## src/rtl/sar_search.sv

```systemverilog
// Successive-approximation search controller: drives a probe into a magnitude
// comparator and binary-searches the comparator's other operand via its flags.
module sar_search #(
    parameter int WIDTH = 4
) (
    input  logic             clk,
    input  logic             rst,
    input  logic             start,
    input  logic             less,
    input  logic             equal,
    input  logic             bigger,
    output logic [WIDTH-1:0] probe,
    output logic             busy,
    output logic             done,
    output logic [WIDTH-1:0] result,
    output logic             error
);

    localparam logic [1:0] IDLE   = 2'd0;
    localparam logic [1:0] WAIT   = 2'd1;
    localparam logic [1:0] SAMPLE = 2'd2;

    localparam logic [WIDTH-1:0] ONE = WIDTH'(1);

    logic [1:0]       state;
    logic [WIDTH-1:0] lo;
    logic [WIDTH-1:0] hi;

    logic [2:0]       flags;
    logic             one_hot;
    logic             finish;
    logic [WIDTH-1:0] probe_inc;
    logic [WIDTH-1:0] probe_dec;
    logic [WIDTH:0]   up_sum;
    logic [WIDTH:0]   dn_sum;

    // Sums are one bit wider than the operands so the midpoint never wraps.
    always_comb begin
        flags     = {less, equal, bigger};
        one_hot   = (flags == 3'b100) || (flags == 3'b010) || (flags == 3'b001);
        finish    = !one_hot || equal || (bigger && probe == hi) || (less && probe == lo);
        probe_inc = probe + ONE;
        probe_dec = probe - ONE;
        up_sum    = {1'b0, probe_inc} + {1'b0, hi};
        dn_sum    = {1'b0, lo} + {1'b0, probe_dec};
    end

    always_ff @(posedge clk) begin
        done <= 1'b0;
        if (rst) begin
            state  <= IDLE;
            probe  <= '0;
            busy   <= 1'b0;
            result <= '0;
            error  <= 1'b0;
            lo     <= '0;
            hi     <= '0;
        end else begin
            case (state)
                IDLE: begin
                    if (start) begin
                        lo    <= '0;
                        hi    <= '1;
                        // (0 + all-ones) >> 1
                        probe <= {1'b0, {(WIDTH-1){1'b1}}};
                        busy  <= 1'b1;
                        error <= 1'b0;
                        state <= WAIT;
                    end
                end
                WAIT: state <= SAMPLE;
                SAMPLE: begin
                    if (finish) begin
                        result <= probe;
                        error  <= !(one_hot && equal);
                        done   <= 1'b1;
                        busy   <= 1'b0;
                        state  <= IDLE;
                    end else if (bigger) begin
                        lo    <= probe_inc;
                        probe <= WIDTH'(up_sum >> 1);
                        state <= WAIT;
                    end else begin
                        hi    <= probe_dec;
                        probe <= WIDTH'(dn_sum >> 1);
                        state <= WAIT;
                    end
                end
                default: state <= IDLE;
            endcase
        end
    end

endmodule

```

## config.mk

```make
export PLATFORM = asap7
export DESIGN_NAME = sar_search
export DESIGN_NICKNAME = d
export VERILOG_FILES = /design/src/rtl/sar_search.sv
export SDC_FILE = /design/constraint.sdc
export NUM_CORES = 1
export LEC_CHECK = 0
export BUFFER_PORTS_ARGS = -buffer_cell BUFx2_ASAP7_75t_R
export CORE_MARGIN = 1
export CORE_UTILIZATION = 60
export CORNER = TC
export CTS_CLUSTER_SIZE = 14
export DETAILED_ROUTE_END_ITERATION = 7
export PLACE_DENSITY = 0.85
export SYNTH_ARGS = -nofsm -noshare
export SYNTH_HDL_FRONTEND = slang
export SYNTH_SLANG_ARGS = --single-unit
```

## constraint.sdc

```tcl
# times in ps, capacitances in fF
create_clock -name clk -period 560 [get_ports clk]
set_clock_uncertainty 10 [all_clocks]
set_input_delay 28 -clock clk [delete_from_list [all_inputs] [get_ports clk]]
set_output_delay 28 -clock clk [all_outputs]
set_load 5 [all_outputs]
```

==> metrics.md, run 1 <==
| Metric | Value |
|---|---|
| Outcome | completed |
| Adder-cell share of the synthesized area | under 10% |
| CTS clock-pin slew for the worst setup and hold paths | 37 ps |
| Row Count | 20 |
| Hold Worst Slack | ~8.7 ps |
| Sequential share of the synthesized area | between 30% and 40% |
| CTS Buffer Depth | 2 |
| Peak fanout along the critical path | 15 |
| Max H-tree Level | 1 |
| Hold Vio Cnt, Final | 0 |
| Pins Over Slew Limit | 0 |
| Post-Place Setup Slack | approximately 180 ps |
| Worst hold path type | input pin to flop |
| Post-synthesis xor/xnor area fraction | 13.7% |
| Compound-cell area share of the yosys netlist | 20.7% |
| Crit path kind | flop to flop |
| Total grt overflow | 0 |
| Setup Viol. Count Final | 0 |
| Mapped Area | between 15 and 20 sq um |
| Residual DRC | 0 |
| Vias in the first global route | roughly 1200 |
| Lkg Pwr | around 0.017 uW |
| Crit end category | flop |
| Min cycle time layout | just under 400 ps |
| Routed Antenna Nets | 0 |
| Die X | 7.64 um |
| Final worst setup slack | ~170 ps |
| N_diodes | 0 |
| Total GRT Usage | under 10% |
| Mapped Nets | approximately 160 |
| Die area | between 50 and 60 sq um |
| Crit share post-route | between 60% and 70% |
| Netlist cell types | 28 |
| Core area | ~30 sq um |
| Max-slew headroom | 59.4% |
| Dpl hpwl | 247 um |
| Largest net degree at the start of global routing | 16 |
| RePlAce Congestion | around 0.48 |
| Avg Synthesized Cell Area | roughly 0.13 sq um |
| TritonCTS clock tree | built |
| Setup tns final | 0 ps |
| CTS buffer count | 3 |
| Fin area | 21.2 sq um |
| WL/cell | about 1.6 um |
| Vias per cell | ~6.5 |
| Clock Power Share | roughly a quarter |
| Area leader, netlist | DFFHQNx1 |
| 1st-iter DRT viols | 29 |
| First-pass GRT wire length | between 500 and 600 um |
| CP Launch Type | flop |
| Gate Count Post-Synth | about 150 |
| Clock latency at the later pin of the worst-skew pair | 48 ps |
| RSZ-0062 raised after global routing | false |
| DRT Pass-1 Iters | 2 |
| Slew @ Worst Pin | about 130 ps |
| Die Ht | about 7.6 um |
| Comb pwr share | 26.7% |
| Pwr/cell area | approximately 5100 nW/um^2 |
| Via count | about 1300 |
| Sw power | 33.0 uW |
| CP arrival | 411 ps |
| Synth Register Bits | 21 |
| CTS resizes | 0 |
| Switching fraction of total power | a little under a third |
| DP Area | 20.7 sq um |
| Simple-Gate Fraction of Synth Area | slightly below 20% |
| Nets@finish | between 150 and 200 |
| Max Freq | between 2 and 3 GHz |
| Largest family of logic cells by synthesized area | compound AO/OA/AOI/OAI gates |
| Max-cap viol count | 0 |
| Int Pwr | between 70 and 80 uW |
| Initial Util | 63.0% |
| Routed wire length | between 300 and 400 um |
| Reg power frac | between 40% and 50% |
| Largest cells by area after synthesis | DFFHQNx1 (32%), XNOR2x2 (8.4%), INVx1 (5.9%), AOI221x1 (5.3%), NAND2x1 (4.6%) |
| Root Buffer | BUFx2 |
| Post-synth top area share | between 30% and 40% |
| Io pins | 17 |
| Share of cells above drive strength 1 | roughly 30% |
| CTS Sinks | 21 |
| Synth warn | 1 |
| Synth-to-Final Area Change | 10.8% |
| PortBufs | 16 |
| WP data required | ~580 ps |
| Max VDD drop | ~0.0030 V |
[stage by stage]
stage | util, % | total power, uW | cells
global placement | 68.2 | 81.4 | 194
CTS | 69.8 | 108 | 199
detailed placement | 68.2 | 81.9 | 194
floorplan | - | 78.9 | 146
global route | 69.8 | 110 | 199
finish | 69.8 | 107 | 199
[cell type report]
type                            count  area (sq um)
Clock buffer                        4         0.423
Sequential cell                    21          6.12
Inverter                           26          1.14
Fill cell                         154          9.16
Tap cell                           40          1.17
Multi-Input combinational cell     91          11.1
Timing Repair Buffer               17          1.24
[layout by cell type (no fill, tap or decap), drive strengths merged]
cell / instances
OR3: 6
DFFHQN: 21
OAI21: 3
AOI221: 5
OA211: 4
XOR2: 2
AO21: 8
OR5: 1
AND3: 6
FA: 4
AO32: 5
INV: 26
BUF: 21
OA31: 1
NAND2: 10
OR2: 2
AND2: 5
NAND3: 1
XNOR2: 14
NOR2: 6
OA21: 3
AO221: 1
AND5: 2
AOI211: 1
OR4: 1
[critical path, cell delays in order, from the launching register on]
cell and delay, ps:
DFFHQNx1 106, NAND2x1 42, XNOR2x2 47, FAx1 24, INVx1 20, FAx1 29, NAND2x1 13, OA21x2 19
OR5x1 51, OAI21x1 10
[layer usage]
metal  vias to the layer above  routed length (um)  GRT usage (%)
M2                         703                 118           15.3
M1                         499                   -              -
M3                          74                 165           14.5
M4                          11                  35           2.90
M7                           -                   0              0
M5                           0                   7           2.24
M6                           0                   0              0
[registers in the layout (all words and copies together), names as in the netlist]
register and flops:
lo 4, done 1, probe 4, error 1
state 2, busy 1, result 4, hi 4
[cell families (layout without fill, tap and decap cells)]
| group | after synthesis | in the layout |
|---|---|---|
| XOR/XNOR | 16 | 16 |
| flip-flops | 21 | 21 |
| adder cells (fa/ha/maj) | 4 | 4 |
| buffers and inverters | 34 | 47 |
| AND/OR/NAND/NOR | 40 | 40 |
| AO/OA/AOI/OAI | 31 | 31 |
[worst paths after layout]
check	from	end	slack, ps	cells past startpoint
worst max-delay path	probe[0]$_SDFFE_PP0P_	probe[3]$_SDFFE_PP0P_	173	9
worst min-delay path	rst	probe[2]$_SDFFE_PP0P_	9	3
worst max register to register	probe[0]$_SDFFE_PP0P_	probe[3]$_SDFFE_PP0P_	173	9
worst min register to register	result[3]$_SDFFE_PP0P_	result[3]$_SDFFE_PP0P_	53	2
[cells in the mapped netlist]
cell type  number
OAI21x1         3
AO32x1          5
OR5x1           1
OR4x1           1
OR3x1           6
XOR2x2          2
BUFx2           5
BUFx4f          1
INVx1          26
XNOR2x1         4
OR2x2           2
XNOR2x2        10
FAx1            4
AND3x1          6
AOI211x1        1
NAND2x1        10
OA31x2          1
NAND3x1         1
DFFHQNx1       21
AOI221x1        5
AND2x2          5
OA21x2          3
BUFx6f          2
OA211x2         4
AO21x1          8
NOR2x1          6
AND5x1          2
AO221x1         1
[power by group through the flow]
stage | Sequential [uW] | Clock [uW] | Combinational, uW
6_report | 51.5 | 27.0 | 28.6
5_1_grt | 51.7 | 28.8 | 29.8
4_1_cts | 51.4 | 27.6 | 28.7
3_5_place_dp | 53.4 | 0 | 28.5
3_3_place_gp | 53.3 | 0 | 28.2
2_1_floorplan | 51.1 | 0 | 27.8
[what timing repair did]
action / 4_1_cts / 5_1_grt
hold buffers: 1 / 0
setup buffers: 0 / 0
endpoints found under the hold margin: 7 / 0
Note: power is estimated with default switching activity, not from simulation.
==> run 2: changes to the inputs <==
CORE_UTILIZATION = 52   (was 60)
PLACE_DENSITY = 0.79   (was 0.85)
clock period = 340 ps   (was 560 ps; I/O delays follow)
==> metrics.md, run 2 (same netlist as run 1, synthesis figures left out) <==
| Metric | Value |
|---|---|
| Max-cap viol count | 0 (unchanged) |
| CTS Buffer Depth | 2 (unchanged) |
| Synth-to-Final Area Change | 18.2% |
| RR Endpoint | probe[3]$_SDFFE_PP0P_ |
| CP arrival | 357 ps (-54 ps) |
| Min cycle time layout | 333 ps (-53.6 ps) |
| Residual DRC | 0 (unchanged) |
| Routed Antenna Nets | 0 (unchanged) |
| Routed wire length | 354 um (+8.6%) |
| Max VDD drop | 0.00221 V (-27%) |
| Clock latency at the later pin of the worst-skew pair | 48 ps (about the same) |
| Max-slew headroom | 70.7% (+11 points) |
| Crit end category | flop |
| Nets@finish | 182 (+7.1%) |
| R2r startpoint | probe[1]$_SDFFE_PP0P_ |
| Setup Viol. Count Final | 0 (unchanged) |
| CTS Sinks | 21 (unchanged) |
| Pins Over Slew Limit | 0 (unchanged) |
| WP data required | 364 ps (-220 ps) |
| Crit path max-delay cell type | DFFHQNx1 |
| RSZ-0062 raised after global routing | false |
| WL/cell | 1.65 um (+0.51%) |
| Largest net degree at the start of global routing | 16 (unchanged) |
| Hold Vio Cnt, Final | 0 (unchanged) |
| CTS clock-pin slew for the worst setup and hold paths | 39 ps (+2 ps) |
| 1st-iter DRT viols | 6 (-79%) |
| Initial Util | 53.7% (-9.3 points) |
| Die Ht | 8.06 um (+5.5%) |
| Outcome | completed |
| PortBufs | 16 (unchanged) |
| Filler instances | 205 (+33%) |
| Max Freq | 3.00 GHz (+16%) |
| PnR Total Power | 184 uW (+72%) |
| N_diodes | 0 (unchanged) |
| Die X | 8.06 um (+5.5%) |
| Reg2reg setup slack | 7 ps (-166 ps) |
| RePlAce Congestion | 0.511 (+5.8%) |
| CTS buffer count | 3 (unchanged) |
| Peak fanout along the critical path | 11 (-4) |
| Vias in the first global route | 1197 (+0.084%) |
| TritonCTS clock tree | built |
| Crit share post-route | 98.0% (+29 points) |
| Slew @ Worst Pin | 93.9 ps (-36.1 ps) |
| Share of cells above drive strength 1 | 36.3% (+6.1 points) |
| Critical path launch point | probe[1]$_SDFFE_PP0P_ |
| M4 routed WL | 35 um (unchanged) |
| R2R depth | 10 (+1) |
| Total grt overflow | 0 (unchanged) |
| Via count | 1330 (+3.3%) |
| Worst hold path type | input pin to flop |
| Die area | 65.0 sq um (+11%) |
| Vias per cell | 6.19 (-4.3%) |
| Max H-tree Level | 1 (unchanged) |
| Io pins | 17 (unchanged) |
| Most common cell after layout, fill and taps aside | INVx1 |
| Total GRT Usage | 6.82% (-0.32 points) |
| Dpl hpwl | 265 um (+7.3%) |
| CP most frequent cell | FAx1 |
| Most frequent cells in the layout | INVx1 (25), BUFx2 (22), DFFHQNx1 (21), XNOR2x2 (10), NAND2x1 (9) |
| Lkg Pwr | 0.0187 uW (+12%) |
| Cell-by-cell trace of the critical path | BUFx6f, NAND2x2, XNOR2x2, FAx1, INVx1, FAx1, NAND2x1, OA21x2, OR5x1, OAI21x1 |
| Crit path kind | flop to flop |
| Final Util | 63.5% (-6.3 points) |
| Row Count | 22 (+10%) |
| Critical Path Sink | probe[3]$_SDFFE_PP0P_ |
| M3 wire length | 179 um (+8.5%) |
| Core area | 35.6 sq um (+17%) |
| Root Buffer | BUFx2 |
| Routed M2 length | 129 um (+9.3%) |
| DRT Pass-1 Iters | 2 (unchanged) |
| Setup tns final | 0 ps (unchanged) |
| CP Launch Type | flop |
| First-pass GRT wire length | 558 um (+4.3%) |
| CP peak stage delay | 60 ps (-46 ps) |
| Pwr/cell area | 8160 nW/um^2 (+61%) |
[run 2: metrics by stage]
step	setup slack, ps	area (sq um)	hold slack [ps]	std cells
2_1_floorplan	0.497	19.4	33.0	146
3_3_place_gp	14.3	21.4	42.0	202
3_5_place_dp	9.74	21.4	42.5	202
4_1_cts	5.30	22.0	2.20	209
5_1_grt	0.380	22.6	3.76	215
6_report	6.87	22.6	1.53	215
[run 2: per-layer routing]
layer	global-route usage, %	up-vias	part of all wire [%]
M7	0	-	0
M4	1.57	11	9.9
M1	-	523	-
M6	0	0	0
M3	13.6	91	51
M5	2.38	0	2.8
M2	15.6	705	36
[run 2: repair_timing]
| action | 4_1_cts | 5_1_grt |
|---|---|---|
| endpoints found under the setup margin | 0 | 1 |
| hold buffers | 3 | 0 |
| resized for setup | 0 | 0 |
| endpoints found under the hold margin | 8 | 0 |
| setup buffers | 0 | 6 |
[run 2: power breakdown]
group          leakage (uW)  internal, uW  switching (uW)  total [uW]
sequential          0.00469          77.3            3.90        81.2
clock              0.000512          21.4            23.5        45.0
combinational        0.0135          28.6            29.6        58.2
total                0.0187           127            57.0         184
[run 2: final cells by class]
cell class | instances | area (sq um) | share of cell area (%)
multi-input cells | 91 | 11.1 | 49.3
well taps | 44 | 1.28 | 5.68
inverters | 26 | 1.20 | 5.29
clock buffers | 4 | 0.423 | 1.87
repair buffers | 29 | 2.43 | 10.8
flip-flops and latches | 21 | 6.12 | 27.1
[run 2: worst max-delay path: cells and delay by family, from the launching register on]
kind,cells,cell delay [ps]
DFF,1,60
AOI/OAI and AO/OA,2,29
and+or+nand+nor,3,78
xor gates and xnor gates,1,41
buffers and inverters,2,46
adders and majority gates,2,51
[run 2: worst min path at each step]
stage	endpoint	slack (ps)	startpoint	cells after the start
4_1_cts	probe[2]$_SDFFE_PP0P_	2	bigger	3
3_5_place_dp	probe[2]$_SDFFE_PP0P_	42	rst	2
3_3_place_gp	probe[2]$_SDFFE_PP0P_	42	rst	2
2_1_floorplan	probe[2]$_SDFFE_PP0P_	33	rst	2
6_report	probe[2]$_SDFFE_PP0P_	2	bigger	3
5_1_grt	probe[2]$_SDFFE_PP0P_	4	bigger	3
==> run 3: changes to the inputs <==
PLACE_DENSITY = default   (was 0.79)
PLACE_DENSITY_LB_ADDON = 0.05   (was default)
==> metrics.md, run 3 (same netlist as run 1, synthesis figures left out) <==
| Metric | Value |
|---|---|
| Outcome | completed |
| Crit end category | flop |
| DRT Pass-1 Iters | 2 (unchanged) |
| Max H-tree Level | 1 (unchanged) |
| N_diodes | 0 (unchanged) |
| Root Buffer | BUFx2 |
| Crit share post-route | 98.0% (about the same) |
| Max Freq | 3.00 GHz (about the same) |
| Total grt overflow | 0 (unchanged) |
| Vias in the first global route | 1222 (+2.1%) |
| Most frequent cells in the layout | INVx1 (25), BUFx2 (22), DFFHQNx1 (20), XNOR2x2 (10) |
| R2R depth | 11 (+1) |
| Max VDD drop | 0.00226 V (+2.3%) |
| Io pins | 17 (unchanged) |
| Max-slew headroom | 70.7% (about the same) |
| Die Ht | 8.06 um (unchanged) |
| Routed Antenna Nets | 0 (unchanged) |
| CP peak stage delay | 60 ps (about the same) |
| First-pass GRT wire length | 560 um (+0.36%) |
| Setup Viol. Count Final | 0 (unchanged) |
| Filler instances | 202 (-1.5%) |
| Die X | 8.06 um (unchanged) |
| WL/cell | 1.64 um (-0.18%) |
| Vias per cell | 6.31 (+1.9%) |
| Crit path max-delay cell type | DFFHQNx1 |
| CTS buffer count | 3 (unchanged) |
| Register area | 6.14 sq um (+0.24%) |
| Residual DRC | 0 (unchanged) |
| Delay-heaviest family, CP | compound AO/OA/AOI/OAI gates |
| Max-cap viol count | 0 (unchanged) |
| Dpl hpwl | 255 um (-3.6%) |
| Peak fanout along the critical path | 8 (-3) |
| Min cycle time layout | 333 ps (+0.106 ps) |
| Hold Vio Cnt, Final | 0 (unchanged) |
| RSZ-0062 raised after global routing | false |
| Hold Path End | probe[2]$_SDFFE_PP0P_ |
| CTS Buffer Depth | 2 (unchanged) |
| Final worst setup slack | 6.77 ps (-0.106 ps) |
| CP arrival | 357 ps (about the same) |
| R2r startpoint | probe[1]$_SDFFE_PP0P_ |
| PortBufs | 16 (unchanged) |
| Hold Path Stages | 3 (unchanged) |
| Critical path depth in cells | 11 (+1) |
| Most common cell after layout, fill and taps aside | INVx1 |
| Pwr/cell area | 8110 nW/um^2 (-0.51%) |
| Clock latency at the later pin of the worst-skew pair | 49 ps (about the same) |
| Synth-to-Final Area Change | 18.5% |
| Crit path kind | flop to flop |
| Largest net degree at the start of global routing | 16 (unchanged) |
| Via count | 1362 (+2.4%) |
| Worst hold path type | input pin to flop |
| Slew @ Worst Pin | 93.7 ps (-0.158 ps) |
| Final Util | 63.6% (+0.12 points) |
| CTS clock-pin slew for the worst setup and hold paths | 38 ps (about the same) |
| Max layer used | M5 |
| Die area | 65.0 sq um (unchanged) |
| Share of cells above drive strength 1 | 37.2% (+0.95 points) |
| Cell-by-cell trace of the critical path | BUFx6f, NAND2x2, OA21x2, AO21x1, FAx1, INVx1, FAx1, NAND2x1, OA21x2, OR5x1, OAI21x1 |
| Row Count | 22 (unchanged) |
| CP Launch Type | flop |
| Routed wire length | 355 um (+0.28%) |
| Reg2reg setup slack | 7 ps (about the same) |
| M3 wire length | 176 um (-1.7%) |
| Total GRT Usage | 6.82% (unchanged) |
| Post-Place Setup Slack | 6.67 ps (-3.08 ps) |
| CTS Sinks | 21 (unchanged) |
| Pins Over Slew Limit | 0 (unchanged) |
| Worst Hold Launch | bigger |
| Routed M2 length | 133 um (+3.1%) |
| M4 routed WL | 33 um (-5.7%) |
| Setup tns final | 0 ps (unchanged) |
| Multi-input combinational cell area | 11.1 sq um (unchanged) |
| Nets@finish | 183 (+0.55%) |
| Core area | 35.6 sq um (unchanged) |
| 1st-iter DRT viols | 43 (+37) |
| Lkg Pwr | 0.0187 uW (+0.30%) |
| Initial Util | 53.7% (unchanged) |
| RR Endpoint | probe[3]$_SDFFE_PP0P_ |
| WP data required | 364 ps (about the same) |
| TritonCTS clock tree | built |
| RePlAce Congestion | 0.481 (-5.8%) |
| Critical path buffers and inverters | 2 (unchanged) |
-- run 3: cell types whose count changed in the layout (fill, tap and decap cells not counted) --
cell,previous run,this run
BUFx3,7,9
DFFHQNx2,0,1
DFFHQNx1,21,20
BUFx6f,3,2
-- run 3: worst max path at each step --
stage / startpoint / to / slack [ps]
2_1_floorplan: probe[1]$_SDFFE_PP0P_ / probe[3]$_SDFFE_PP0P_ / 0.5
3_3_place_gp: probe[0]$_SDFFE_PP0P_ / probe[3]$_SDFFE_PP0P_ / 11
3_5_place_dp: probe[0]$_SDFFE_PP0P_ / probe[3]$_SDFFE_PP0P_ / 7
4_1_cts: probe[0]$_SDFFE_PP0P_ / probe[3]$_SDFFE_PP0P_ / 1
5_1_grt: probe[0]$_SDFFE_PP0P_ / lo[3]$_SDFFE_PP0P_ / 1
6_report: probe[1]$_SDFFE_PP0P_ / probe[3]$_SDFFE_PP0P_ / 7
-- run 3: metrics by stage --
| stage | area [sq um] | power, uW | std cells | hold WS (ps) |
|---|---|---|---|---|
| floorplan | 19.4 | 132 | 146 | 33.0 |
| global placement | 21.3 | 138 | 201 | 42.4 |
| detailed placement | 21.3 | 138 | 201 | 43.2 |
| CTS | 21.9 | 181 | 208 | 2.56 |
| global route | 22.6 | 189 | 216 | 4.38 |
| finish | 22.6 | 184 | 216 | 3.17 |
-- run 3: routing by layer --
layer | track usage [%] | up-vias
M5 | 2.64 | 0
M4 | 1.83 | 17
M2 | 14.8 | 738
M3 | 13.9 | 82
M7 | 0 | -
M6 | 0 | 0
M1 | - | 525
-- run 3: tightest hold or removal path, stage by stage --
cell and delay (ps):
BUFx2 23, AO21x1 24, AOI211x1 17
-- run 3: layout make-up --
cell class | instances | share of cell area, %
Inverter | 26 | 5.28
Tap cell | 44 | 5.67
Multi-Input combinational cell | 91 | 49.2
Clock buffer | 4 | 1.87
Sequential cell | 21 | 27.1
Timing Repair Buffer | 30 | 10.9
-- run 3: what timing repair did --
action,4_1_cts,5_1_grt
resized for setup,0,1
setup buffers,0,8
endpoints found under the hold margin,8,0
hold buffers,3,0
endpoints found under the setup margin,0,1
-- run 3: power breakdown --
| group | switching [uW] | total [uW] | internal, uW | leakage (uW) |
|---|---|---|---|---|
| Sequential | 4.33 | 81.7 | 77.4 | 0.00474 |
| Combinational | 28.7 | 57.3 | 28.6 | 0.0135 |
| Clock | 23.3 | 44.7 | 21.4 | 0.000512 |
